**config.mk**
```make
export PLATFORM = ihp-sg13g2
export DESIGN_NAME = hazard_ctrl_flat
export DESIGN_NICKNAME = d
export VERILOG_FILES = /design/src/rtl/hazard_ctrl_pkg.sv /design/src/rtl/hazard_ctrl_if.sv /design/src/rtl/hazard_ctrl_md_timer.sv /design/src/rtl/hazard_ctrl.sv /design/src/flat_wrapper.sv
export SDC_FILE = /design/constraint.sdc
export NUM_CORES = 1
export LEC_CHECK = 0
export BUFFER_PORTS_ARGS = -buffer_cell sg13g2_buf_1
export CAP_MARGIN = 10
export CORE_UTILIZATION = 30
export CTS_BUF_LIST = sg13g2_buf_8
export CTS_CLUSTER_DIAMETER = 120
export DETAILED_ROUTE_END_ITERATION = 10
export HOLD_SLACK_MARGIN = 0.05
export PLACE_DENSITY_LB_ADDON = 0.08
export SLEW_MARGIN = 20
export SYNTH_ARGS = -nofsm -noshare
export SYNTH_HDL_FRONTEND = slang
export SYNTH_SLANG_ARGS = --single-unit
```
**constraint.sdc**
```tcl
create_clock -name clk -period 1.5 [get_ports clk]
set_input_delay 0.15 -clock clk [delete_from_list [all_inputs] [get_ports clk]]
set_output_delay 0.15 -clock clk [all_outputs]
set_load 0.005 [all_outputs]
```
**src/rtl/hazard_ctrl_pkg.sv**
```systemverilog
// Shared types and register constants for the pipeline hazard controller.
package pipe_pkg;

    typedef enum logic {
        MD_IDLE = 1'b0,
        MD_BUSY = 1'b1
    } md_state_t;

    localparam logic [4:0] REG_ZERO = 5'd0;
    localparam logic [4:0] REG_RA   = 5'd31;

endpackage

```
**src/rtl/hazard_ctrl_if.sv**
```systemverilog
// Pipeline <-> hazard controller signal bundle. master = pipeline, slave = hazard_ctrl.
interface hazard_ctrl_if;

    logic        id_valid;
    logic [4:0]  id_rs;
    logic [4:0]  id_rt;
    logic        id_uses_rs;
    logic        id_uses_rt;
    logic        id_branch;
    logic        id_branch_taken;
    logic        id_muldiv;
    logic        id_reads_hilo;
    logic        ex_regwrite;
    logic        ex_memread;
    logic [4:0]  ex_rd;
    logic        mem_memread;
    logic [4:0]  mem_rd;

    logic        pc_stall;
    logic        ifid_stall;
    logic        idex_bubble;
    logic        ifid_flush;
    logic        md_start;
    logic        md_busy;
    logic [31:0] stall_cycles;
    logic [31:0] flush_count;

    modport master (
        output id_valid, id_rs, id_rt, id_uses_rs, id_uses_rt, id_branch,
               id_branch_taken, id_muldiv, id_reads_hilo, ex_regwrite,
               ex_memread, ex_rd, mem_memread, mem_rd,
        input  pc_stall, ifid_stall, idex_bubble, ifid_flush, md_start,
               md_busy, stall_cycles, flush_count
    );

    modport slave (
        input  id_valid, id_rs, id_rt, id_uses_rs, id_uses_rt, id_branch,
               id_branch_taken, id_muldiv, id_reads_hilo, ex_regwrite,
               ex_memread, ex_rd, mem_memread, mem_rd,
        output pc_stall, ifid_stall, idex_bubble, ifid_flush, md_start,
               md_busy, stall_cycles, flush_count
    );

endinterface

```
**src/rtl/hazard_ctrl_md_timer.sv**
```systemverilog
// Mul/div busy tracker: IDLE/BUSY FSM with a down-counter of MD_CYCLES busy cycles.
module md_timer
    import pipe_pkg::*;
#(
    parameter int MD_CYCLES = 32
) (
    input  logic clk,
    input  logic rst,
    input  logic start,
    output logic busy
);

    localparam int CNT_W = $clog2(MD_CYCLES);

    md_state_t        state, state_next;
    logic [CNT_W-1:0] cnt, cnt_next;

    always_ff @(posedge clk or posedge rst) begin
        if (rst) begin
            state <= MD_IDLE;
            cnt   <= '0;
        end else begin
            state <= state_next;
            cnt   <= cnt_next;
        end
    end

    // Busy spans exactly MD_CYCLES cycles: load MD_CYCLES-1, leave on reaching 0.
    always_comb begin
        state_next = state;
        cnt_next   = cnt;
        busy       = 1'b0;
        case (state)
            MD_IDLE: begin
                if (start) begin
                    state_next = MD_BUSY;
                    cnt_next   = CNT_W'(MD_CYCLES - 1);
                end
            end
            MD_BUSY: begin
                busy = 1'b1;
                if (cnt == '0) begin
                    state_next = MD_IDLE;
                end else begin
                    cnt_next = cnt - 1'b1;
                end
            end
            default: state_next = MD_IDLE;
        endcase
    end

endmodule

```
**src/rtl/hazard_ctrl.sv**
```systemverilog
// Hazard controller: load-use / branch-in-ID stalls, taken-branch flush, mul/div sequencing.
// Optional perf counters are built when HAZARD_PERF_EN is defined.
module hazard_ctrl
    import pipe_pkg::*;
#(
    parameter int MD_CYCLES = 32
) (
    input  logic          clk,
    input  logic          rst,
    hazard_ctrl_if.slave  hc
);

    logic md_busy;
    logic load_use, br_ex, br_mem, md_hold;
    logic stall, flush, start;

    function automatic logic reg_match(input logic [4:0] r,
                                       input logic [4:0] rs, input logic uses_rs,
                                       input logic [4:0] rt, input logic uses_rt);
        return (r != REG_ZERO) && ((r == rs && uses_rs) || (r == rt && uses_rt));
    endfunction

    md_timer #(.MD_CYCLES(MD_CYCLES)) u_md_timer (
        .clk   (clk),
        .rst   (rst),
        .start (start),
        .busy  (md_busy)
    );

    // Gating with !rst keeps every output low while reset is held.
    always_comb begin
        load_use = hc.ex_memread &&
                   reg_match(hc.ex_rd, hc.id_rs, hc.id_uses_rs, hc.id_rt, hc.id_uses_rt);
        br_ex    = hc.id_branch && hc.ex_regwrite &&
                   reg_match(hc.ex_rd, hc.id_rs, hc.id_uses_rs, hc.id_rt, hc.id_uses_rt);
        br_mem   = hc.id_branch && hc.mem_memread &&
                   reg_match(hc.mem_rd, hc.id_rs, hc.id_uses_rs, hc.id_rt, hc.id_uses_rt);
        md_hold  = md_busy && (hc.id_muldiv || hc.id_reads_hilo);
        stall    = !rst && hc.id_valid && (load_use || br_ex || br_mem || md_hold);
        flush    = !rst && hc.id_valid && hc.id_branch_taken && !stall;
        start    = !rst && hc.id_valid && hc.id_muldiv && !stall;
    end

    assign hc.pc_stall    = stall;
    assign hc.ifid_stall  = stall;
    assign hc.idex_bubble = stall;
    assign hc.ifid_flush  = flush;
    assign hc.md_start    = start;
    assign hc.md_busy     = md_busy;

`ifdef HAZARD_PERF_EN
    logic [31:0] stall_cnt, flush_cnt;

    // Saturating event counters.
    always_ff @(posedge clk or posedge rst) begin
        if (rst) begin
            stall_cnt <= '0;
            flush_cnt <= '0;
        end else begin
            if (stall && stall_cnt != 32'hFFFF_FFFF) stall_cnt <= stall_cnt + 32'd1;
            if (flush && flush_cnt != 32'hFFFF_FFFF) flush_cnt <= flush_cnt + 32'd1;
        end
    end

    assign hc.stall_cycles = stall_cnt;
    assign hc.flush_count  = flush_cnt;
`else
    assign hc.stall_cycles = 32'd0;
    assign hc.flush_count  = 32'd0;
`endif

endmodule

```
**src/flat_wrapper.sv**
```systemverilog
// flat-port wrapper written by rule: the top's interface ports become plain ports
module hazard_ctrl_flat import pipe_pkg::*;
#(
    parameter int MD_CYCLES = 32
)
  (clk, rst, hc_id_valid, hc_id_rs, hc_id_rt, hc_id_uses_rs, hc_id_uses_rt, hc_id_branch, hc_id_branch_taken, hc_id_muldiv, hc_id_reads_hilo, hc_ex_regwrite, hc_ex_memread, hc_ex_rd, hc_mem_memread, hc_mem_rd, hc_pc_stall, hc_ifid_stall, hc_idex_bubble, hc_ifid_flush, hc_md_start, hc_md_busy, hc_stall_cycles, hc_flush_count);
  hazard_ctrl_if hc_i ();
  input  logic clk;
  input  logic rst;
  input wire logic [$bits(hc_i.id_valid)-1:0] hc_id_valid;
  input wire logic [$bits(hc_i.id_rs)-1:0] hc_id_rs;
  input wire logic [$bits(hc_i.id_rt)-1:0] hc_id_rt;
  input wire logic [$bits(hc_i.id_uses_rs)-1:0] hc_id_uses_rs;
  input wire logic [$bits(hc_i.id_uses_rt)-1:0] hc_id_uses_rt;
  input wire logic [$bits(hc_i.id_branch)-1:0] hc_id_branch;
  input wire logic [$bits(hc_i.id_branch_taken)-1:0] hc_id_branch_taken;
  input wire logic [$bits(hc_i.id_muldiv)-1:0] hc_id_muldiv;
  input wire logic [$bits(hc_i.id_reads_hilo)-1:0] hc_id_reads_hilo;
  input wire logic [$bits(hc_i.ex_regwrite)-1:0] hc_ex_regwrite;
  input wire logic [$bits(hc_i.ex_memread)-1:0] hc_ex_memread;
  input wire logic [$bits(hc_i.ex_rd)-1:0] hc_ex_rd;
  input wire logic [$bits(hc_i.mem_memread)-1:0] hc_mem_memread;
  input wire logic [$bits(hc_i.mem_rd)-1:0] hc_mem_rd;
  output wire logic [$bits(hc_i.pc_stall)-1:0] hc_pc_stall;
  output wire logic [$bits(hc_i.ifid_stall)-1:0] hc_ifid_stall;
  output wire logic [$bits(hc_i.idex_bubble)-1:0] hc_idex_bubble;
  output wire logic [$bits(hc_i.ifid_flush)-1:0] hc_ifid_flush;
  output wire logic [$bits(hc_i.md_start)-1:0] hc_md_start;
  output wire logic [$bits(hc_i.md_busy)-1:0] hc_md_busy;
  output wire logic [$bits(hc_i.stall_cycles)-1:0] hc_stall_cycles;
  output wire logic [$bits(hc_i.flush_count)-1:0] hc_flush_count;
  assign hc_i.id_valid = hc_id_valid;
  assign hc_i.id_rs = hc_id_rs;
  assign hc_i.id_rt = hc_id_rt;
  assign hc_i.id_uses_rs = hc_id_uses_rs;
  assign hc_i.id_uses_rt = hc_id_uses_rt;
  assign hc_i.id_branch = hc_id_branch;
  assign hc_i.id_branch_taken = hc_id_branch_taken;
  assign hc_i.id_muldiv = hc_id_muldiv;
  assign hc_i.id_reads_hilo = hc_id_reads_hilo;
  assign hc_i.ex_regwrite = hc_ex_regwrite;
  assign hc_i.ex_memread = hc_ex_memread;
  assign hc_i.ex_rd = hc_ex_rd;
  assign hc_i.mem_memread = hc_mem_memread;
  assign hc_i.mem_rd = hc_mem_rd;
  assign hc_pc_stall = hc_i.pc_stall;
  assign hc_ifid_stall = hc_i.ifid_stall;
  assign hc_idex_bubble = hc_i.idex_bubble;
  assign hc_ifid_flush = hc_i.ifid_flush;
  assign hc_md_start = hc_i.md_start;
  assign hc_md_busy = hc_i.md_busy;
  assign hc_stall_cycles = hc_i.stall_cycles;
  assign hc_flush_count = hc_i.flush_count;
  hazard_ctrl #(.MD_CYCLES(MD_CYCLES)) u_core (.clk(clk), .rst(rst), .hc(hc_i));
endmodule
```
==> results of run 1 <==
## worst max path at each step
| stage | from | end | slack [ns] | cells past startpoint |
|---|---|---|---|---|
| floorplan | hc_id_rt[3] | hc_ifid_stall | 0.50 | 7 |
| global placement | hc_ex_rd[1] | hc_pc_stall | 0.28 | 8 |
| detailed placement | hc_ex_rd[1] | hc_pc_stall | 0.27 | 8 |
| CTS | hc_ex_rd[1] | hc_pc_stall | 0.27 | 8 |
| global route | hc_ex_rd[3] | hc_pc_stall | 0.20 | 8 |
| finish | hc_ex_rd[1] | hc_ifid_stall | 0.28 | 8 |
## synthesized netlist by cell type (all sizes together)
library cell,instances
nand3b,2
nand3,9
nor2,3
dfrbpq,6
and2,3
nor3,1
nand2b,2
tielo,1
buf,67
nand2,2
xnor2,5
a21o,3
nor4,5
a21oi,4
or2,1
xor2,16
or4,1
inv,2
or3,1
a221oi,1
nor2b,6
o21ai,8
## worst register-to-register path, stage by stage, from the launching register on
cell      delay, ns
dfrbpq_1       0.23
nor3_2         0.15
nand2b_2       0.07
o21ai_1        0.26
nand3b_1       0.14
nand3_1        0.07
a21oi_1        0.03
## layout make-up
cell class | instances | area [µm²] | area share (%)
repair buffers | 37 | 268.5 | 13.55
multi-input cells | 73 | 872.7 | 44.05
flip-flops and latches | 6 | 293.9 | 14.84
inverters | 2 | 10.89 | 0.5495
tie cells | 64 | 464.5 | 23.44
clock buffers | 3 | 70.76 | 3.571
## power breakdown
part | switching [µW] | internal (µW)
clock network | 48.1 | 146
registers | 65.5 | 325
logic | 156 | 146
## flip-flops by register name (all words and copies together) (netlist names)
| signal | cells |
|---|---|
| u_core.u_md_timer.cnt | 5 |
| u_core.u_md_timer.state | 1 |
## logic make-up after synthesis
| logic type | count (synthesis) | synth area share [%] |
|---|---|---|
| other cells | 1 | 0.4338 |
| buf+inv | 69 | 29.83 |
| compound gates | 16 | 9.761 |
| xor+xnor | 21 | 18.22 |
| flops | 6 | 17.57 |
| simple gates | 36 | 24.19 |
## stage by stage
step,power (µW),setup WS [ns],hold slack [ns]
final,887.3,0.2788,0.3148
after global routing,951.9,0.1997,0.3582
after CTS,883.6,0.2711,0.3171
after detailed placement,687.1,0.2747,0.3125
after global placement,678.7,0.2780,0.3076
after floorplan,625.5,0.4968,0.2824
## routing by layer
layer	vias up	wire length, µm	GRT usage (%)
Metal1	439	-	-
Metal2	354	2538	13.15
Metal3	12	1967	8.081
Metal4	0	64	0.07994
Metal5	-	0	0
==> qor.csv, run 1 <==
metric;value;unit
Congestion Overflow GR;0;
nets@finish;219;
GR Util All Layers;5.161;%
Worst Hold Path EP;u_core.u_md_timer.cnt[4];
Buf/Inv on CP;2;
R2R Setup Slk;0.43;ns
status;finished clean;
DR DRC count;0;
largest stage delay on the critical path;0.16;ns
Starting Density;31.31;%
die area;12030;µm²
maxcap violations;0;
power per cell area;447.8;nW/µm²
placed cell area;1911;µm²
period utilisation layout;81.41;%
placed cells;182;
post-CTS setup buffers;0;
post-synth top area cell;buf_1;
average size of a mapped cell;11.23;µm²
critical path startpoint category;input port;
initial antenna violation count;0;
via count;805;
commonest non-fill, non-tap cell in the layout;tielo;
critical-path cell list;buf_1 > xor2_1 > nor4_2 > nand3_1 > a21o_2 > nand3_1 > and2_1 > buf_1;
post-synth top area share;28.63;%
Mapped Cells;149;
Synth Register Bits;6;
reg-to-reg startpoint;u_core.u_md_timer.cnt[0];
Hold-fix buffers, CTS;0;
dpl hpwl;4.111;mm
final std cells w/o fill;185;
drt wl/cell;24.70;µm
H-tree levels;1;
drt pass-1 iters;4;
Distinct cells, synth;27;
largest net degree at the start of global routing;9;
Slew Limit Headroom;88.55;%
die width;109.7;µm
row count;19;
Tmin final;1.221;ns
# Taps;0;
Area Growth Syn to Fin;18.44;%
TritonCTS buffer count;3;
vias per inst;4.351;
Skew-Pair Late Insertion Delay;0.12;ns
synth warn;1;
WL final;4.570;mm
largest cells by area after synthesis;buf_1, dfrbpq_1, xor2_1, nor4_2, nand3_1;
first-pass GRT wire length;6.696;mm
CORE AREA;5343;µm²
register area share after synthesis;17.57;%
CTS Sinks;6;
io pins;102;
Post-Syn Area;1673;µm²
Final Hold Viols;0;
Final setup viols;0;
CTS root buffer;buf_8;
GP Congestion;0.5883;
min-delay worst type;flop to flop;
Critical-path top delay cell;nor4_2;
clk buf depth;2;
crit-path leading delay family;simple AND/OR/NAND/NOR gates;
chip height;109.7;µm
Worst Reg-to-Reg Cells;6;
hold path depth;2;
setup TNS;0;ns
CP max FO;3;
worst setup path class;input port to output port;
Max Fclk;818.9;MHz
CP Capture Type;output port;
n_diodes;0;
share of layout cells above drive strength 1;6.486;%
peak supply drop;0.001355;V
antenna-violating nets left;0;
filler instances;372;
vias in the first global route;924;
fin util;37.08;%
Final Instance Area;1981;µm²
FF-to-FF End;u_core.u_md_timer.cnt[2];
clk slew on worst S/H paths;0.02;ns
Worst Tran Pin Value;0.2872;ns
max-slew violations;0;
# resized after CTS;0;
max-fanout violation count;0;
initial drt markers;14;
CP Data Required Time;1.35;ns
CTS tree;built;
Setup Skew;0.0004940;ns
RSZ-0062 raised after global routing;false;
Critical Path AT;1.07;ns
hold wc startpoint;u_core.u_md_timer.cnt[4];
I/O Buffers;37;
Lkg Pwr;0.2122;µW
most frequent cells in the layout;tielo, buf_1, xor2_1;
Power figures use the tool's default switching activity.
==> run 2: changes to the inputs <==
--- a/config.mk
+++ b/config.mk
@@ -5,6 +5,7 @@
 export SDC_FILE = /design/constraint.sdc
 export NUM_CORES = 1
 export LEC_CHECK = 0
+export ABC_AREA = 1
 export BUFFER_PORTS_ARGS = -buffer_cell sg13g2_buf_1
 export CAP_MARGIN = 10
 export CORE_UTILIZATION = 30
==> constraint.sdc (replaced) <==
create_clock -name clk -period 1.1 [get_ports clk]
set_input_delay 0.11 -clock clk [delete_from_list [all_inputs] [get_ports clk]]
set_output_delay 0.11 -clock clk [all_outputs]
set_load 0.005 [all_outputs]
==> run 2 against run 1 <==
Sequential cell count stayed put. Largest power group unchanged. Area after synthesis is 6.3% higher. Clock skew hardly changed. Worst hold slack better by 0.0025 ns. Wire length is 4.5% higher. Sequential share of layout area is 1.6 points lower. Critical path depth is 3 higher. Register-to-register slack worse by 0.34 ns. Via count is 12% higher. Utilization is 3.3 points higher. Combinational power is 55% higher.
==> qor.csv, run 2 <==
metric;value;unit
status;finished clean;
Max Fclk;966.9;MHz
Post-Syn Area;1778;µm²
clk slew on worst S/H paths;0.02;ns
cell with the most instances after synthesis;buf_1;
CP max FO;4;
largest family of logic cells by synthesized area;buffers and inverters;
dpl hpwl;4.321;mm
peak supply drop;0.002683;V
combined area of the multi-input logic cells;923.5;µm²
Synth top cells by count;buf_1, nand2_1, inv_1;
area fraction in compound gates after synthesis;6.429;%
initial antenna violation count;0;
power per cell area;555.0;nW/µm²
DR DRC count;0;
n_diodes;0;
DR top layer;Metal4;
period utilisation layout;94.02;%
mux contribution to synthesized area;0;%
Distinct cells, synth;26;
Critical Path AT;0.92;ns
CP Capture Type;output port;
Slew Limit Headroom;92.95;%
Mapped Cells;182;
Synth Register Bits;6;
post-synth top area share;26.94;%
CTS root buffer;buf_8;
Metal4 wire len;11;µm
antenna-violating nets left;0;
final worst setup slack;0.06579;ns
CTS tree;built;
WL Metal2;2.373;mm
top flop regs;u_core.u_md_timer.cnt x5, u_core.u_md_timer.state x1;
simple-gate portion of the synthesized area;32.96;%
largest cells by area after synthesis;buf_1, dfrbpq_1, nand2_1, xor2_1, nand3_1;
Place WS;-0.009017;ns
filler instances;380;
max-fanout violation count;0;
largest register by flop count;u_core.u_md_timer.cnt;
Area Growth Syn to Fin;24.59;%
GR Util All Layers;5.015;%
initial drt markers;33;
average size of a mapped cell;9.770;µm²
die area;12540;µm²
Final setup viols;0;
maxcap violations;0;
worst setup path class;input port to output port;
Lkg Pwr;0.2083;µW
max reg flops;5;
post-synth top area cell;buf_1;
share of layout cells above drive strength 1;21.72;%
critical path startpoint category;input port;
I/O Buffers;37;
CTS Sinks;6;
register area share after synthesis;16.53;%
clk buf depth;2;
drt pass-1 iters;2;
GP Congestion;0.5986;
Final Hold Viols;0;
chip height;112.0;µm
synth warn;1;
WL Metal3;2.391;mm
R2R Setup Slk;0.09;ns
CORE AREA;5481;µm²
CP Data Required Time;0.99;ns
die width;112.0;µm
final std cells w/o fill;221;
most frequent cells in the layout;tielo, nand2_1, buf_1;
Main synth FF type;dfrbpq_1;
via count;898;
placed cells;218;
Congestion Overflow GR;0;
Starting Density;32.44;%
nets@finish;255;
# Taps;0;
WL final;4.776;mm
Tmin final;1.034;ns
H-tree levels;1;
xor/xnor share of the synthesized area;9.796;%
vias in the first global route;1020;
post-CTS setup buffers;0;
Seq. cell area;293.9;µm²
vias per inst;4.063;
row count;19;
TritonCTS buffer count;3;
largest net degree at the start of global routing;8;
min-delay worst type;flop to flop;
commonest non-fill, non-tap cell in the layout;tielo;
io pins;102;
max-slew violations;0;
Skew-Pair Late Insertion Delay;0.12;ns
first-pass GRT wire length;6.876;mm
drt wl/cell;21.61;µm
Setup Skew;0.0002108;ns
Worst Tran Pin Value;0.1767;ns
[run 2: kinds of logic after synthesis]
group	Yosys count
buffers and inverters	84
AND/OR/NAND/NOR	68
XOR/XNOR	12
AO/OA/AOI/OAI	11
flip-flops	6
other	1
[run 2: metal layers]
metal / track usage (%) / vias up
Metal3: 8.754 / 2
Metal4: 0 / 0
Metal2: 11.61 / 382
Metal5: 0 / -
Metal1: - / 514
[run 2: worst paths after layout]
check                                    startpoint                        to  depth (start not counted)
min in group asynchronous                       rst  u_core.u_md_timer.cnt[3]                          3
max reg2reg                u_core.u_md_timer.cnt[0]  u_core.u_md_timer.cnt[0]                          9
min reg2reg                u_core.u_md_timer.cnt[4]  u_core.u_md_timer.cnt[4]                          2
max in group asynchronous                       rst   u_core.u_md_timer.state                          3
min                        u_core.u_md_timer.cnt[4]  u_core.u_md_timer.cnt[4]                          2
max                                     hc_ex_rd[3]            hc_idex_bubble                         11
[run 2: final cells by class]
class                   instances  area share (%)
flip-flops and latches          6           13.27
tie cells                      64           20.97
repair buffers                 40           15.81
multi-input cells              91           41.69
clock buffers                   3           3.194
inverters                      17           5.078
[run 2: worst max-delay path, cell delays in order]
cell and delay, ns:
buf_2 0.09, inv_4 0.03, nand2_2 0.03, nand3_1 0.09
nor3_2 0.08, nand2_1 0.06, nand2_1 0.05, nand2b_2 0.05
and2_2 0.10, nor3_2 0.12, buf_2 0.11
[run 2: power breakdown]
part,internal (µW),total (µW),switching (µW)
combinational,196,469,273
sequential,438,494,56.4
clock,200,266,66.5
[run 2: what timing repair did]
item                                    in CTS  in global routing
endpoints found under the setup margin       3                  8
hold buffers                                 0                  0
resized for setup                            1                 28
pin swaps                                    0                 18
[run 2: per-stage QoR]
stage	utilization (%)	power, µW	TNS, ns	instance area (µm²)	hold slack [ns]
after global routing	40.42	1316	-0.05485	2215	0.3442
after floorplan	-	839.2	0	2235	0.2487
after detailed placement	37.37	930.8	-0.02483	2048	0.3130
final	40.42	1230	0	2215	0.3173
after CTS	38.80	1204	0	2126	0.3206
after global placement	37.37	931.4	-0.04476	2048	0.3130
==> run 3: changes to the inputs <==
--- a/config.mk
+++ b/config.mk
@@ -13,7 +13,7 @@
 export CTS_CLUSTER_DIAMETER = 120
 export DETAILED_ROUTE_END_ITERATION = 10
 export HOLD_SLACK_MARGIN = 0.05
-export PLACE_DENSITY_LB_ADDON = 0.08
+export PLACE_DENSITY = 0.66
 export SLEW_MARGIN = 20
 export SYNTH_ARGS = -nofsm -noshare
 export SYNTH_HDL_FRONTEND = slang
==> run 3 against run 2 <==
Clock skew is essentially flat. Combinational power grew 17%. Via count grew 3.0%. Sequential share of layout area shrank 1.2 points. Non-clock buffer count grew 7. Critical path depth shrank 2. Global-route usage shrank 0.099 points. Design area grew 10%. Worst setup slack lost 0.00079 ns. Power grew 5.9%. Critical endpoint is now u_core.u_md_timer.cnt[0]. Maximum frequency is essentially flat. Worst hold slack lost 0.011 ns.
==> qor.csv, run 3 (synthesis gave the netlist of run 2 again) <==
metric;value;unit
status;finished clean;
final std cells w/o fill;228;
n_diodes;0;
Max Fclk;966.2;MHz
most frequent cells in the layout;tielo, nand2_1, buf_1;
row count;19;
Logic pwr share;42.3;%
clk slew on worst S/H paths;0.02;ns
commonest non-fill, non-tap cell in the layout;tielo;
chip height;112.0;µm
vias in the first global route;1003;
TritonCTS buffer count;3;
cell count along the critical path;9;
Tmin final;1.035;ns
Starting Density;32.44;%
combined area of the multi-input logic cells;938.0;µm²
max-fanout violation count;0;
dpl hpwl;4.265;mm
max reg flops;5;
Seq. cell area;293.9;µm²
largest register by flop count;u_core.u_md_timer.cnt;
critical-path cell list;or2_1 > nor2_2 > inv_2 > nor2_2 > nor2b_1 > a21oi_2 > buf_1 > nand3_1 > nand2_1;
worst setup path class;flop to flop;
hold wc startpoint;u_core.u_md_timer.cnt[1];
share of layout cells above drive strength 1;23.68;%
final worst setup slack;0.06500;ns
CTS Sinks;6;
NetSw;413.1;µW
GR Metal2 Demand/Resource;11.84;%
CTS tree;built;
top flop regs;u_core.u_md_timer.cnt x5, u_core.u_md_timer.state x1;
Hold-fix buffers, CTS;0;
largest stage delay on the critical path;0.19;ns
CP startpoint;u_core.u_md_timer.cnt[0];
peak supply drop;0.005252;V
Skew-Pair Late Insertion Delay;0.12;ns
H-tree levels;1;
filler instances;346;
WL final;4.964;mm
placed cells;218;
Buf/Inv on CP;2;
drt pass-1 iters;4;
GR peak layer;Metal2;
internal power;888.6;µW
switch share;31.73;%
max-slew violations;0;
Lkg Pwr;0.2042;µW
first-pass GRT wire length;6.753;mm
io pins;102;
sequential share of power;37.8;%
Critical-path top delay cell;dfrbpq_1;
CP max FO;6;
GR Util All Layers;4.915;%
crit-path leading delay family;simple AND/OR/NAND/NOR gates;
Place WS;-0.04389;ns
fin util;44.52;%
drt wl/cell;21.77;µm
Area Growth Syn to Fin;37.25;%
Slew Limit Headroom;93.44;%
largest net degree at the start of global routing;8;
Worst Tran Pin Value;0.1646;ns
GR Metal4 Demand/Resource;0;%
I/O Buffers;37;
CP Capture Type;flop;
reg-to-reg startpoint;u_core.u_md_timer.cnt[0];
R2R Setup Slk;0.06;ns
min-delay worst type;flop to flop;
antenna-violating nets left;0;
Setup Skew;0.0004351;ns
Final setup viols;0;
Critical Path AT;1.03;ns
setup TNS;0;ns
initial antenna violation count;0;
clock power share;19.9;%
die width;112.0;µm
via count;925;
CORE AREA;5481;µm²
clk buf depth;2;
critical path startpoint category;flop;
nets@finish;262;
initial drt markers;48;
Final Hold Viols;0;
CP Data Required Time;1.10;ns
GR Util Metal3;8.232;%
period utilisation layout;94.09;%
most used cell, CP;nor2_2;
maxcap violations;0;
Congestion Overflow GR;0;
GP Congestion;0.5879;
CTS root buffer;buf_8;
DR DRC count;0;
Worst Reg-to-Reg Cells;9;
die area;12540;µm²
power per cell area;533.5;nW/µm²
vias per inst;4.057;
FF-to-FF End;u_core.u_md_timer.cnt[0];
# Taps;0;
crit path to;u_core.u_md_timer.cnt[0];
-- run 3: cell type report --
class,count,area share [%]
clock buffer,3,2.900
multi-input combinational,91,38.44
sequential,6,12.04
inverter,17,4.758
timing repair buffer,47,22.83
tie,64,19.03
-- run 3: per-layer routing --
layer | wire length, µm | part of all wire (%)
Metal2 | 2656 | 54
Metal4 | 93 | 1.9
Metal3 | 2213 | 45
Metal5 | 0 | 0
-- run 3: worst min-delay path by stage --
| stage | endpoint | slack (ns) | depth (start not counted) |
|---|---|---|---|
| 5_1_grt | u_core.u_md_timer.cnt[1] | 0.33 | 2 |
| 3_5_place_dp | u_core.u_md_timer.cnt[1] | 0.31 | 2 |
| 3_3_place_gp | u_core.u_md_timer.cnt[1] | 0.30 | 2 |
| 6_report | u_core.u_md_timer.cnt[1] | 0.31 | 2 |
| 4_1_cts | u_core.u_md_timer.cnt[1] | 0.31 | 2 |
| 2_1_floorplan | hc_ifid_flush | 0.25 | 1 |
-- run 3: tightest hold or removal path: cells and delay by family (launching register included) --
| kind | cells | cell delay, ns |
|---|---|---|
| flip-flops | 1 | 0.18 |
| AND/OR/NAND/NOR | 2 | 0.09 |
-- run 3: through the flow --
stage          total power (µW)  cell area, µm²  hold WS, ns
2_1_floorplan             839.2            2235       0.2487
4_1_cts                    1202            2126       0.3122
3_5_place_dp              937.6            2048       0.3061
3_3_place_gp              921.3            2048       0.2972
5_1_grt                    1401            2440       0.3268
6_report                   1302            2440       0.3067
-- run 3: what timing repair did --
item / CTS / global route
setup buffers: 0 / 7
endpoints found under the setup margin: 3 / 8
pin swaps: 0 / 16
resized for setup: 1 / 46
-- run 3: power by group through the flow --
stage | Clock (µW) | Combinational (µW) | Sequential (µW)
after floorplan | 0 | 354 | 485
after global placement | 0 | 432 | 489
after detailed placement | 0 | 444 | 493
after CTS | 263 | 448 | 491
after global routing | 274 | 626 | 501
final | 259 | 551 | 492
